$ cat src/rtl/tetris_piece_queue.sv
// Next-piece generator: bag-randomised piece types from a Galois LFSR, buffered
// in a small FIFO whose head is presented as a ready-to-spawn active piece.
module tetris_piece_queue #(
  parameter int          NUM_TYPES     = 7,
  parameter int          PREVIEW_DEPTH = 3,
  parameter logic [3:0]  SPAWN_X       = 4'd7,
  parameter logic [4:0]  SPAWN_Y       = 5'd0,
  parameter logic [15:0] LFSR_SEED     = 16'hACE1
) (
  input  logic                         clk,
  input  logic                         reset,
  input  logic                         seed_load,
  input  logic [15:0]                  seed,
  input  logic                         pop,
  output logic                         piece_valid,
  output logic [13:0]                  spawn_piece,
  output logic [3*PREVIEW_DEPTH-1:0]   preview,
  output logic [PREVIEW_DEPTH-1:0]     preview_valid,
  output logic [3:0]                   bag_remaining
);

  localparam int              FIFO_DEPTH = PREVIEW_DEPTH + 1;
  localparam int              CW         = $clog2(FIFO_DEPTH + 1);
  localparam logic [1:0]      ROT_0      = 2'd0;
  localparam logic [15:0]     LFSR_TAPS  = 16'hB400;
  localparam logic [CW-1:0]   FIFO_FULL  = CW'(FIFO_DEPTH);
  localparam logic [CW-1:0]   CNT_ONE    = {{(CW-1){1'b0}}, 1'b1};

  function automatic logic [7:0] full_mask_f();
    logic [7:0] m;
    m = 8'd0;
    for (int i = 0; i < 8; i++) begin
      m[i] = (i < NUM_TYPES);
    end
    return m;
  endfunction

  localparam logic [7:0] FULL_MASK = full_mask_f();

  function automatic logic [3:0] popcount_f(input logic [7:0] v);
    logic [3:0] c;
    c = 4'd0;
    for (int i = 0; i < 8; i++) begin
      c = c + {3'd0, v[i]};
    end
    return c;
  endfunction

  // First set bag bit at or after start, wrapping within the dealt types.
  function automatic logic [2:0] pick_f(input logic [7:0] mask, input logic [2:0] start);
    logic [2:0] p;
    logic       found;
    int         idx;
    p     = 3'd0;
    found = 1'b0;
    for (int k = 0; k < NUM_TYPES; k++) begin
      idx = (int'(start) + k) % NUM_TYPES;
      if (!found && mask[idx[2:0]]) begin
        p     = idx[2:0];
        found = 1'b1;
      end else begin
        found = found;
      end
    end
    return p;
  endfunction

  function automatic logic [15:0] lfsr_next_f(input logic [15:0] v);
    return v[0] ? ((v >> 1) ^ LFSR_TAPS) : (v >> 1);
  endfunction

  logic [15:0]   lfsr_r;
  logic [7:0]    mask_r;
  logic [3:0]    bag_remaining_r;
  logic [CW-1:0] count_r;
  logic [2:0]    fifo_r      [FIFO_DEPTH];

  logic          pop_ok_s;
  logic          draw_s;
  logic [2:0]    start_s;
  logic [2:0]    pick_s;
  logic [7:0]    mask_clr_s;
  logic [7:0]    mask_next_s;
  logic [15:0]   lfsr_next_s;
  logic [CW-1:0] tail_s;
  logic [CW-1:0] count_next_s;
  logic [2:0]    fifo_next_s [FIFO_DEPTH];

  // Draw selection, bag update and FIFO shift/push for the coming edge.
  always_comb begin
    pop_ok_s    = pop && (count_r != {CW{1'b0}});
    draw_s      = !seed_load && ((count_r < FIFO_FULL) || pop_ok_s);
    start_s     = ({1'b0, lfsr_r[2:0]} < 4'(NUM_TYPES)) ? lfsr_r[2:0] : 3'd0;
    pick_s      = pick_f(mask_r, start_s);
    mask_clr_s  = mask_r & ~(8'd1 << pick_s);
    tail_s      = pop_ok_s ? (count_r - CNT_ONE) : count_r;
    mask_next_s = mask_r;
    lfsr_next_s = lfsr_next_f(lfsr_r);
    count_next_s = count_r;
    for (int i = 0; i < FIFO_DEPTH; i++) begin
      fifo_next_s[i] = fifo_r[i];
    end

    if (seed_load) begin
      lfsr_next_s  = (seed == 16'd0) ? LFSR_SEED : seed;
      mask_next_s  = FULL_MASK;
      count_next_s = {CW{1'b0}};
      for (int i = 0; i < FIFO_DEPTH; i++) begin
        fifo_next_s[i] = 3'd0;
      end
    end else begin
      if (pop_ok_s) begin
        for (int i = 0; i < FIFO_DEPTH - 1; i++) begin
          fifo_next_s[i] = fifo_r[i+1];
        end
        fifo_next_s[FIFO_DEPTH-1] = 3'd0;
      end else begin
        count_next_s = count_r;
      end
      if (draw_s) begin
        for (int i = 0; i < FIFO_DEPTH; i++) begin
          if (CW'(i) == tail_s) begin
            fifo_next_s[i] = pick_s;
          end else begin
            fifo_next_s[i] = fifo_next_s[i];
          end
        end
        mask_next_s = (mask_clr_s == 8'd0) ? FULL_MASK : mask_clr_s;
      end else begin
        mask_next_s = mask_r;
      end
      if (draw_s && !pop_ok_s) begin
        count_next_s = count_r + CNT_ONE;
      end else if (pop_ok_s && !draw_s) begin
        count_next_s = count_r - CNT_ONE;
      end else begin
        count_next_s = count_r;
      end
    end
  end

  // State registers; reset discards every queued piece immediately.
  always_ff @(posedge clk or posedge reset) begin
    if (reset) begin
      lfsr_r          <= LFSR_SEED;
      mask_r          <= FULL_MASK;
      bag_remaining_r <= 4'(NUM_TYPES);
      count_r         <= {CW{1'b0}};
      for (int i = 0; i < FIFO_DEPTH; i++) begin
        fifo_r[i] <= 3'd0;
      end
    end else begin
      lfsr_r          <= lfsr_next_s;
      mask_r          <= mask_next_s;
      bag_remaining_r <= popcount_f(mask_next_s);
      count_r         <= count_next_s;
      for (int i = 0; i < FIFO_DEPTH; i++) begin
        fifo_r[i] <= fifo_next_s[i];
      end
    end
  end

  // Outputs decode straight from FIFO registers; unused slots always hold zero.
  always_comb begin
    piece_valid   = (count_r != {CW{1'b0}});
    spawn_piece   = {fifo_r[0], ROT_0, SPAWN_X, SPAWN_Y};
    bag_remaining = bag_remaining_r;
    preview       = {(3*PREVIEW_DEPTH){1'b0}};
    preview_valid = {PREVIEW_DEPTH{1'b0}};
    for (int i = 0; i < PREVIEW_DEPTH; i++) begin
      preview[3*i +: 3] = fifo_r[i+1];
      preview_valid[i]  = (count_r > CW'(i + 1));
    end
  end

endmodule
$ cat config.mk
export PLATFORM = ihp-sg13g2
export DESIGN_NAME = tetris_piece_queue
export DESIGN_NICKNAME = d
export VERILOG_FILES = /design/src/rtl/tetris_piece_queue.sv
export SDC_FILE = /design/constraint.sdc
export NUM_CORES = 1
export LEC_CHECK = 0
export ABC_AREA = 1
export BUFFER_PORTS_ARGS = -buffer_cell sg13g2_buf_4
export CAP_MARGIN = 20
export CORE_UTILIZATION = 40
export DETAILED_ROUTE_END_ITERATION = 10
export MAX_ROUTING_LAYER = Metal4
export PLACE_DENSITY = 0.62
export SLEW_MARGIN = 0
export SYNTH_ARGS = -nofsm -noshare
export SYNTH_HDL_FRONTEND = slang
export SYNTH_SLANG_ARGS = --single-unit
$ cat constraint.sdc
create_clock -name clk -period 2.7 [get_ports clk]
set_input_delay 0.135 -clock clk [delete_from_list [all_inputs] [get_ports clk]]
set_output_delay 0.135 -clock clk [all_outputs]
set_load 0.01 [all_outputs]
Yosys cells after proc, flatten, opt, wreduce, memory -nomap -nowiden
Cells that the tools add are included.
{ "totals": {"ff_bits": 43, "inputBits": 20, "output_inout_bits": 31} }
{ "op_classes": {"n_addsub": 15, "div_mod_pow": 7, "order_cmp": 12, "eq_ne": 3, "shifts": 1, "n_mux": 45, "bitwise": 3, "reduce_logical": 25} }
{ "ops": {"columns": ["cell", "count"], "rows": [
  ["remainder unit 32 x 4 -> 32 bit, second input constant", 6],
  ["two-way mux 16 bit", 3],
  ["two-way mux 3 bit", 16],
  ["two-way mux 12 bit", 3],
  ["remainder unit 4 x 4 -> 32 bit, second input constant", 1],
  ["< comparator 3 x 4 -> 1 bit, second input constant", 7],
  ["two-way mux 8 bit", 3],
  ["binary-select mux 1 bit (select 3 bit)", 7],
  ["adder 4 x 1 -> 4 bit", 4],
  ["zero test 16 bit", 1],
  ["two-way mux 1 bit", 13],
  ["adder 3 x 3 -> 4 bit, second input constant", 3],
  ["logical AND 1 bit", 10],
  ["zero test 1 bit", 9],
  ["adder 3 x 2 -> 4 bit, second input constant", 2],
  ["AND 8 bit", 1],
  ["zero test 8 bit", 1],
  ["inverter 8 bit", 1],
  ["<< shifter 1 x 3 -> 8 bit, first input constant", 1],
  ["== test 2 x 3 -> 1 bit, first input constant", 2],
  ["greater-than comparator 3 x 2 -> 1 bit, second input constant", 2],
  ["< comparator 3 bit, second input constant", 2],
  ["nonzero test 3 bit", 2],
  ["adder 3 x 1 -> 4 bit", 1],
  ["other kinds (10)", 10]
]} }

Logic depth before layout (Yosys ltp)
Gate-level depths: netlist of the first run.
{ "logic_depth": {"word_depth": 38, "mapped_depth": 41} }

Least setup slack after synthesis of the first run
Ideal clock, no wire load.
{ "synth_timing": {"path_type": "reg-to-reg", "from": "register lfsr_r[0]", "to": "register bag_remaining_r[2] (netlist: bag_remaining[2])", "arrival_ns": 2.718, "t_required_ns": 2.580, "path_slack_ns": -0.137, "stages_incl_launch_ff": 36, "n_path_buf": 3, "synth_period_minus_slack_ns": 2.837, "cell_sequence": "dfrbpq_1 buf_16 buf_8 nand2_2 inv_4 nor2_1 nor2_1 inv_1 a21oi_2 nand2_2 a21oi_2 nand4_1 inv_1 nand3_1 nand3_1 buf_8 nand3_1 nand2_2 nand2_1 nor2_2 nand2_2 nand2_2 nand2_2 nand2_2 nand2_1 nand3_1 nand3_1 nand3_1 nand2_2 nand2b_2 nand2_1 nand2_1 nand2_2 nor2b_2 nand3_1 nand2_1"} }
{ "synth_via": {"elab_chain_len": 38, "word_cells_on_any_way": 68, "cone_classes": "add/sub: 13; div: 7; order compare: 1; shift: 1; mux: 31; bitwise: 2; reduce/logical: 13"} }
{ "synth_rtl": {"columns": ["element", "line", "source"], "rows": [
  ["start, declared", "72", "logic [15:0] lfsr_r;"],
  ["start signal, assigned", "153", "lfsr_r <= lfsr_next_s;"],
  ["< comparator 3 bit", "93", "start_s = ({1'b0, lfsr_r[2:0]} < 4'(NUM_TYPES)) ? lfsr_r[2:0] : 3'd0;"],
  ["two-way mux 3 bit (*)", "93", null],
  ["branches (longest 21 deep; another with remainder unit 32 x 4 -> 32 bit)", null, null],
  ["two-way mux 3 bit (*)", "58", "if (!found && mask[idx[2:0]]) begin"],
  ["<< shifter 1 x 3 -> 8 bit (*)", "95", "mask_clr_s = mask_r & ~(8'd1 << pick_s);"],
  ["inverter 8 bit (*)", "95", null],
  ["AND 8 bit (*)", "95", null],
  ["zero test 8 bit", "128", "mask_next_s = (mask_clr_s == 8'd0) ? FULL_MASK : mask_clr_s;"],
  ["two-way mux 8 bit (*)", "128", null],
  ["two-way mux 8 bit (*)", "120", "if (draw_s) begin"],
  ["two-way mux 8 bit (*)", "104", "if (seed_load) begin"],
  ["adder 1 x 1 -> 2 bit", "44", "c = c + {3'd0, v[i]};"],
  ["adder 2 x 1 -> 3 bit", "44", null],
  ["adder 3 x 1 -> 4 bit", "44", null],
  ["adder 4 x 1 -> 4 bit (3 in a row)", "44", null],
  ["adder 4 x 1 -> 4 bit (*)", "44", null],
  ["end signal, assigned", "147", "bag_remaining_r <= 4'(NUM_TYPES);"],
  ["end signal, assigned", "155", "bag_remaining_r <= popcount_f(mask_next_s);"],
  ["end, declared", "74", "logic [3:0] bag_remaining_r;"]
]} }
Every way passes the cells marked *. The select of a mux whose other input is x is not followed.
A chain may end at the register's enable or synchronous reset.

Worst setup path in the final report of the first run
{ "layout_timing": {"from": "register lfsr_r[0]", "to": "register bag_remaining_r[3] (netlist: bag_remaining[3])"} }
Same word-level chain as after synthesis.

==> results of run 1 <==
area by class of cell:
class                           instances  area share
Multi-Input combinational cell        373      0.4309
Timing Repair Buffer                  236      0.2475
Sequential cell                        43      0.2462
Inverter                               63     0.04591
Clock buffer                           11     0.01692
Tie cell                               11    0.009308
Clock inverter                          5    0.003173
power by group:
group	internal (mW)	switching (mW)	total, mW
Sequential	1.06	0.0642	1.12
Combinational	0.654	0.832	1.49
Clock	0.136	0.152	0.289
Total	1.85	1.05	2.90
routing by layer:
layer,part of all wire,track usage
Metal2,0.55,0.2085
Metal3,0.41,0.1148
Metal4,0.041,0
Metal5,0,-
Yosys cell counts (2+ instances only):
cell | instances | area share
nand3_1 | 49 | 0.070
nor3_1 | 13 | 0.019
nor2_2 | 4 | 0.0069
a221oi_1 | 7 | 0.016
buf_8 | 5 | 0.019
buf_1 | 24 | 0.028
xor2_1 | 2 | 0.0046
nor2b_1 | 4 | 0.0057
a22oi_1 | 4 | 0.0069
nand3b_1 | 6 | 0.012
nor2_1 | 40 | 0.046
nor2b_2 | 4 | 0.0080
a21oi_2 | 11 | 0.025
a21oi_1 | 53 | 0.076
mux2_1 | 3 | 0.0086
nand2b_1 | 11 | 0.016
inv_1 | 53 | 0.046
nand2b_2 | 2 | 0.0046
xnor2_1 | 7 | 0.016
buf_2 | 2 | 0.0029
nand4_1 | 5 | 0.0086
inv_2 | 7 | 0.0080
nand2_2 | 28 | 0.048
nor4_1 | 4 | 0.0069
nand2_1 | 84 | 0.096
inv_4 | 2 | 0.0034
o21ai_1 | 29 | 0.042
dfrbpq_1 | 43 | 0.33
kinds of logic after synthesis:
logic type,after synthesis,synth area share
AO/OA/AOI/OAI,105,0.1677
XOR/XNOR,9,0.02064
buffers and inverters,95,0.1161
flip-flops,43,0.3329
multiplexers,3,0.008601
other,2,0.002294
AND/OR/NAND/NOR,256,0.3518
per-stage QoR:
step                hold WS [ns]    util
floorplan                 0.2344       -
global placement          0.2483  0.5159
detailed placement        0.2500  0.5159
CTS                      0.05761  0.5479
global route             0.05935  0.5660
finish                   0.07123  0.5660
worst paths after layout:
check	start	end	slack [ns]	depth (start not counted)
hold reg to reg	lfsr_r[12]	lfsr_r[11]	0.26	1
min in group asynchronous	reset	count_r[1]	0.21	2
setup / recovery	lfsr_r[0]	bag_remaining[3]	-0.52	36
setup reg to reg	lfsr_r[0]	bag_remaining[3]	-0.52	36
hold / removal	seed[1]	lfsr_r[1]	0.07	3
max in group asynchronous	reset	lfsr_r[13]	1.96	4
worst max-delay path, delay by kind of cell (launching register included):
family	cells	cell delay (ns)
AOI/OAI and AO/OA	5	0.43
and+or+nand+nor	24	1.82
DFF	1	0.21
buffers and inverters	7	0.63
repair_timing:
| item | 4_1_cts | 5_1_grt |
|---|---|---|
| cloned | 0 | 0 |
| resized for setup | 16 | 40 |
| hold endpoints to repair | 0 | 0 |
| setup buffers | 33 | 20 |
| setup endpoints to repair | 4 | 8 |
| pin swaps | 30 | 40 |
flip-flops by register name, indices dropped and copies added (netlist names):
name and cells:
spawn_piece 3, mask_r 8, lfsr_r 16, bag_remaining 4
count_r 3, preview 9
==> impl_metrics.json, run 1 <==
{
  "ir_drop_mv": 4.993,
  "ys_seq_elements": 43,
  "end_kind": "flop",
  "cp_data_arrival_time_ns": 3.33,
  "setup_tns_ns": -1.983,
  "cts_hold_repair.buffers": 0,
  "cts_made_buffers": 9,
  "period_share": 1.193,
  "vias": 4084,
  "power.leakage_nw": 456.0,
  "tritoncts": "done",
  "violations": "negative setup slack",
  "worst_slack_ns": -0.5221,
  "yosysWarnings": 1,
  "ys_types": 35,
  "multi_input_comb_area_um2": 3696,
  "first_pass_iters": 4,
  "critPathMaxStageDelay_ns": 0.21,
  "wl_metal2_um": 8211,
  "dr_wl_metal3_um": 6163,
  "syn-instance-count": 513,
  "fin_skew_ns": 0.008353,
  "die-area_um2": 25850,
  "path_clk_slew_ns": 0.05,
  "maxCapViolCount": 0,
  "num_antenna_cells": 0,
  "p_total_mw": 2.897,
  "metal4WireLength_um": 607,
  "wire_per_inst_um": 20.19,
  "grt_pass1_vias": 4006,
  "drive_gt1_frac": 0.2520,
  "dp_slack_ns": -0.4651,
  "postRouteAntennaNets": 0,
  "hpwl_um": 11630,
  "drt_iter0_drc": 256,
  "cp_data_required_time_ns": 2.81,
  "crit_fanout": 5,
  "yosys_most_used_dff": "dfrbpq_1",
  "hold_viol_final": 0,
  "layout.nets": 757,
  "powerDensity_nw_per_um2": 337.8,
  "grt_pass1_wl_um": 24090,
  "worstSetupPathType": "reg2reg",
  "clock-sinks": 43,
  "fin_area_um2": 8577,
  "mostFrequentLayoutCells": "181 x buf_1, 61 x nand2_1, 52 x inv_1, 52 x buf_4, 51 x nand2_2",
  "tapCellCount": 0,
  "drv_slew": 0,
  "cts_root_buffer": "buf_4",
  "cts_buffer_depth": 2,
  "grt_overflow": 0,
  "placed_area_um2": 7818,
  "grt_max_degree": 9,
  "hp-class": "in2reg",
  "critPathSlowestCell": "dfrbpq_2",
  "critPathLaunchType": "flop",
  "core_um2": 15150,
  "start_util": 0.4176,
  "slew_headroom": 0.8544,
  "fmaxAchievable_ghz": 0.3104,
  "htreeDepth": 3,
  "worst_pin_slew_ns": 0.3650,
  "clkLatencyLatePin_ns": 0.23,
  "routabilityCongestion": 0.6396,
  "core.rowCount": 32,
  "routed_wl_um": 14980,
  "min_period_ns": 3.222,
  "rsz0062_at_grt": "true",
  "drv_fanout": 0,
  "grt_util_all_layers": 0.1084,
  "setup_viol": 4,
  "area_growth_pct": 35.52,
  "synth_area_um2": 6329,
  "ys_seq_area_frac": 0.3329,
  "finalNonFillerCells": 742,
  "final_common_cell": "buf_1",
  "outcome": "finished, violations left",
  "antenna_found_initial": 0,
  "dp.cells": 678,
  "io_buffers": 39,
  "cpMostUsedCell": "nand2_2",
  "seq_area_um2": 2112,
  "syn_avg_cell_area_um2": 12.34,
  "die_y_um": 160.8,
  "vias_per_cell": 5.504,
  "ios": 51,
  "drc": 0,
  "fillers": 892,
  "fp.dieW_um": 160.8
}
Note: power is estimated with default switching activity, not from simulation.
==> run 2, diff against run 1 <==
--- a/config.mk
+++ b/config.mk
@@ -8,6 +8,8 @@
 export ABC_AREA = 1
 export BUFFER_PORTS_ARGS = -buffer_cell sg13g2_buf_4
 export CAP_MARGIN = 20
+export CORE_ASPECT_RATIO = 2
+export CORE_MARGIN = 20
 export CORE_UTILIZATION = 40
 export DETAILED_ROUTE_END_ITERATION = 10
 export MAX_ROUTING_LAYER = Metal4
==> run 2 against run 1 <==
Compared with the run above: the run still ends with negative setup slack unresolved; clock-buffer cell count did not move; final cell count fell by 0.54%; sequential power barely moved; critical path depth rose by 1; sequential cell count did not move; clock power rose by 49%; utilization fell by 1.1 points; fmax fell by 0.11%; hold slack improved by 0.052 ns; critical path type unchanged; critical endpoint is now bag_remaining[2]; largest cell class unchanged.
==> impl_metrics.json, run 2 (synthesis results as in run 1) <==
{
  "whs_path_depth": 3,
  "critPathLaunchType": "flop",
  "min_to": "lfsr_r[9]",
  "tapCellCount": 0,
  "io_buffers": 39,
  "min_period_ns": 3.226,
  "cts_hold_repair.buffers": 0,
  "vias_per_cell": 5.678,
  "setup_tns_ns": -2.011,
  "area_growth_pct": 34.58,
  "path_clk_slew_ns": 0.03,
  "fmaxAchievable_ghz": 0.3100,
  "grt_max_degree": 9,
  "core.rowCount": 46,
  "end_kind": "flop",
  "reg2reg_to": "bag_remaining[2]",
  "start_util": 0.4121,
  "routed_wl_um": 16620,
  "drv_fanout": 0,
  "grt_overflow": 0,
  "rsz0062_at_grt": "true",
  "critPathMaxStageDelay_ns": 0.22,
  "regToRegStartpoint": "lfsr_r[0]",
  "mostFrequentLayoutCells": "170 x buf_1, 71 x nand2_1, 55 x inv_1, 50 x a21oi_1, 49 x nand3_1",
  "rrSetupSlack_ns": -0.53,
  "final_common_cell": "buf_1",
  "layout.nets": 753,
  "worstSetupPathType": "reg2reg",
  "hp-class": "in2reg",
  "htreeDepth": 3,
  "drv_slew": 0,
  "cts_buffer_depth": 2,
  "ios": 51,
  "p_total_mw": 3.018,
  "cts_made_buffers": 9,
  "routabilityCongestion": 0.6999,
  "antenna_found_initial": 0,
  "metal4WireLength_um": 1937,
  "worst_pin_slew_ns": 0.4177,
  "cpMostUsedCell": "nand2_2",
  "grt_pass1_wl_um": 25620,
  "clkLatencyLatePin_ns": 0.18,
  "first_pass_iters": 4,
  "seq_area_um2": 2112,
  "fin_area_um2": 8517,
  "top_layer_used": "Metal4",
  "maxCapViolCount": 0,
  "min-delay-start": "seed[9]",
  "power.leakage_nw": 467.3,
  "grt_pass1_vias": 3848,
  "largest_register_ffs": 16,
  "wire_per_inst_um": 22.52,
  "num_antenna_cells": 0,
  "outcome": "finished, violations left",
  "setup_viol": 4,
  "drc": 0,
  "fin_skew_ns": 0.006045,
  "violations": "negative setup slack",
  "die-area_um2": 28090,
  "cts_root_buffer": "buf_8",
  "fp.dieW_um": 128.9,
  "r2r_cells": 37,
  "period_share": 1.195,
  "powerDensity_nw_per_um2": 354.4,
  "hpwl_um": 13890,
  "postRouteAntennaNets": 0,
  "worst_slack_ns": -0.5258,
  "core_um2": 15360,
  "finish.utilization": 0.5546,
  "cp_data_arrival_time_ns": 3.29,
  "drive_gt1_frac": 0.2236,
  "hold_viol_final": 0,
  "top_register": "lfsr_r",
  "slew_headroom": 0.8334,
  "cp_data_required_time_ns": 2.76,
  "wl_metal2_um": 9476,
  "grt_util_all_layers": 0.1155,
  "ir_drop_mv": 5.439,
  "clock-sinks": 43,
  "timing.hold.ws_ns": 0.1231,
  "dp.cells": 688,
  "tritoncts": "done",
  "vias": 4190,
  "die_y_um": 217.9,
  "fillers": 951,
  "multi_input_comb_area_um2": 3580,
  "finalNonFillerCells": 738,
  "dp_slack_ns": -0.5860,
  "placed_area_um2": 7864,
  "critPathSlowestCell": "dfrbpq_2",
  "crit_fanout": 6,
  "drt_iter0_drc": 368,
  "dr_wl_metal3_um": 5203
}
[run 2: cell count changes in the layout (fill, tap and decap cells not counted), moves of 7 or more]
cell	change
a21oi_1	+9
a21oi_2	-9
buf_1	-11
buf_2	+7
buf_4	-9
buf_8	+9
nand2_1	+10
nand2_2	-10
[run 2: cell type report]
class,count,share of cell area
multi-input cells,373,0.4203
flip-flops and latches,43,0.2480
repair buffers,232,0.2473
inverters,63,0.04516
clock buffers,11,0.02663
tie cells,11,0.009374
clock inverters,5,0.003196
[run 2: what timing repair did]
item                       in CTS  in global routing
resized for setup              10                 20
pin swaps                      24                 33
setup buffers                  22                 13
setup endpoints to repair       4                  8
[run 2: worst max path at each step]
stage / start / endpoint / slack, ns / cells after the start
2_1_floorplan: lfsr_r[0] / bag_remaining[2] / -0.09 / 36
3_3_place_gp: lfsr_r[1] / bag_remaining[2] / -0.49 / 36
3_5_place_dp: lfsr_r[1] / bag_remaining[2] / -0.59 / 36
4_1_cts: lfsr_r[0] / bag_remaining[2] / -0.45 / 37
5_1_grt: lfsr_r[0] / bag_remaining[2] / -0.80 / 37
6_report: lfsr_r[0] / bag_remaining[2] / -0.53 / 37
[run 2: layer usage]
metal   GRT usage  up-vias
Metal2     0.2452     1836
Metal3    0.09230      206
Metal5          -        -
Metal4    0.01471        0
Metal1          -     2148
[run 2: report_power, final]
part	total (mW)	internal (mW)	switching (mW)
Combinational	1.46	0.637	0.819
Sequential	1.13	1.06	0.0706
Clock	0.431	0.259	0.172
Total	3.02	1.96	1.06
[run 2: critical path, delay by kind of cell, from the launching register on]
kind            cells  cell delay (ns)
flops               1             0.22
compound gates      4             0.40
xor+xnor            1             0.13
buf+inv             7             0.61
simple gates       25             1.77
==> run 3, diff against run 2 <==
--- a/config.mk
+++ b/config.mk
@@ -14,6 +14,7 @@
 export DETAILED_ROUTE_END_ITERATION = 10
 export MAX_ROUTING_LAYER = Metal4
 export PLACE_DENSITY = 0.62
+export RECOVER_POWER = 25
 export SLEW_MARGIN = 0
 export SYNTH_ARGS = -nofsm -noshare
 export SYNTH_HDL_FRONTEND = slang
==> run 3 against run 2 <==
Compared with the run above: the flow still finishes with violations (negative setup slack); power is 0.42% lower; clock-buffer cell count is the same; die area did not move; routed wire length is essentially flat; utilization decreased by 0.24 points; combinational power about the same; clock power hardly changed; register-to-register slack about the same; worst setup slack lost 0.0095 ns; global-route usage unchanged; critical path type unchanged.
==> impl_metrics.json, run 3 (synthesis results as in run 1) <==
{
  "vias_per_cell": 5.676,
  "drive_gt1_frac": 0.2141,
  "rrSetupSlack_ns": -0.54,
  "end_kind": "flop",
  "area_growth_pct": 34.00,
  "top_register": "lfsr_r",
  "placed_area_um2": 7864,
  "cp_data_arrival_time_ns": 3.30,
  "largest_register_ffs": 16,
  "grt_max_degree": 9,
  "cts_hold_repair.buffers": 0,
  "cts_root_buffer": "buf_8",
  "timing.hold.ws_ns": 0.1231,
  "path_clk_slew_ns": 0.03,
  "min_period_ns": 3.235,
  "period_share": 1.198,
  "dp.cells": 688,
  "io_buffers": 39,
  "fin_skew_ns": 0.005793,
  "critPathLaunchType": "flop",
  "num_antenna_cells": 0,
  "reg2reg_to": "bag_remaining[2]",
  "powerDensity_nw_per_um2": 354.4,
  "min-delay-start": "seed[9]",
  "cpMostUsedCell": "nand2_2",
  "grt_util_all_layers": 0.1155,
  "fillers": 956,
  "drt_iter0_drc": 372,
  "rsz0062_at_grt": "true",
  "min_to": "lfsr_r[9]",
  "htreeDepth": 3,
  "antenna_found_initial": 0,
  "p_total_mw": 3.006,
  "routed_wl_um": 16620,
  "mostFrequentLayoutCells": "175 x buf_1, 71 x nand2_1, 55 x inv_1, 50 x a21oi_1, 49 x nand3_1",
  "postRouteAntennaNets": 0,
  "tapCellCount": 0,
  "ir_drop_mv": 5.420,
  "cp_data_required_time_ns": 2.76,
  "core.rowCount": 46,
  "grt_pass1_wl_um": 25620,
  "first_pass_iters": 4,
  "finalNonFillerCells": 738,
  "core_um2": 15360,
  "fmaxAchievable_ghz": 0.3091,
  "worstSetupPathType": "reg2reg",
  "power.leakage_nw": 467.7,
  "hpwl_um": 13890,
  "fin_area_um2": 8481,
  "wire_per_inst_um": 22.52,
  "layout.nets": 753,
  "fp.dieW_um": 128.9,
  "clkLatencyLatePin_ns": 0.18,
  "grt_pass1_vias": 3848,
  "worst_pin_slew_ns": 0.4177,
  "maxCapViolCount": 0,
  "vias": 4189,
  "ios": 51,
  "drv_fanout": 0,
  "cts_buffer_depth": 2,
  "drc": 0,
  "final_common_cell": "buf_1",
  "outcome": "finished, violations left",
  "die-area_um2": 28090,
  "r2r_cells": 37,
  "hp-class": "in2reg",
  "critPathSlowestCell": "dfrbpq_2",
  "setup_viol": 4,
  "worst_slack_ns": -0.5353,
  "tritoncts": "done",
  "grt_overflow": 0,
  "clock-sinks": 43,
  "slew_headroom": 0.8334,
  "critPathMaxStageDelay_ns": 0.22,
  "whs_path_depth": 3,
  "cts_made_buffers": 9,
  "routabilityCongestion": 0.6999,
  "regToRegStartpoint": "lfsr_r[0]",
  "drv_slew": 0,
  "crit_fanout": 6,
  "start_util": 0.4121,
  "hold_viol_final": 0,
  "dp_slack_ns": -0.5860,
  "violations": "negative setup slack",
  "die_y_um": 217.9
}
==> run 3: cell types whose count changed in the layout (fill, tap and decap cells not counted), sizes merged <==
cell and change:
buf -2, dlygate4sd2 +2
==> run 3: repair_timing <==
item                       4_1_cts  5_1_grt
gates resized for setup         10       20
pin swaps                       24       33
setup endpoints to repair        4        8
setup buffers                   22       13
==> run 3: worst max-delay path: cells and delay by family, from the launching register on <==
kind / cells / cell delay, ns
AOI/OAI and AO/OA: 3 / 0.32
xor gates and xnor gates: 1 / 0.13
buffers and inverters: 7 / 0.62
DFF: 1 / 0.22
and+or+nand+nor: 26 / 1.86
==> run 3: area by class of cell <==
cell class / instances / area, um^2 / share of cell area
multi-input combinational: 373 / 3580 / 0.4221
sequential: 43 / 2112 / 0.2490
timing repair buffer: 232 / 2070 / 0.2441
inverter: 63 / 384.7 / 0.04536
clock buffer: 11 / 226.8 / 0.02674
tie: 11 / 79.83 / 0.009414
clock inverter: 5 / 27.22 / 0.003209
==> run 3: worst max path at each step <==
stage | start | to | depth (start not counted)
final | lfsr_r[0] | bag_remaining[2] | 37
after global routing | lfsr_r[0] | bag_remaining[2] | 37
after CTS | lfsr_r[0] | bag_remaining[2] | 37
after detailed placement | lfsr_r[1] | bag_remaining[2] | 36
after global placement | lfsr_r[1] | bag_remaining[2] | 36
after floorplan | lfsr_r[0] | bag_remaining[2] | 36
==> run 3: report_power, final <==
group          internal [mW]  switching (mW)
combinational          0.625           0.819
clock                  0.259           0.172
sequential              1.06          0.0691
total                   1.94            1.06
==> run 3: routing by layer <==
| layer | share of wire | wire, um | global-route usage |
|---|---|---|---|
| Metal4 | 0.12 | 1986 | 0.01471 |
| Metal5 | 0 | 0 | - |
| Metal2 | 0.57 | 9416 | 0.2452 |
| Metal3 | 0.31 | 5217 | 0.09230 |
==> run 3: stage by stage <==
| stage | utilization | TNS [ns] |
|---|---|---|
| 6_report | 0.5522 | -2.044 |
| 4_1_cts | 0.5431 | -1.702 |
| 5_1_grt | 0.5522 | -3.095 |
| 2_1_floorplan | - | -0.2310 |
| 3_3_place_gp | 0.5121 | -1.869 |
| 3_5_place_dp | 0.5121 | -2.265 |
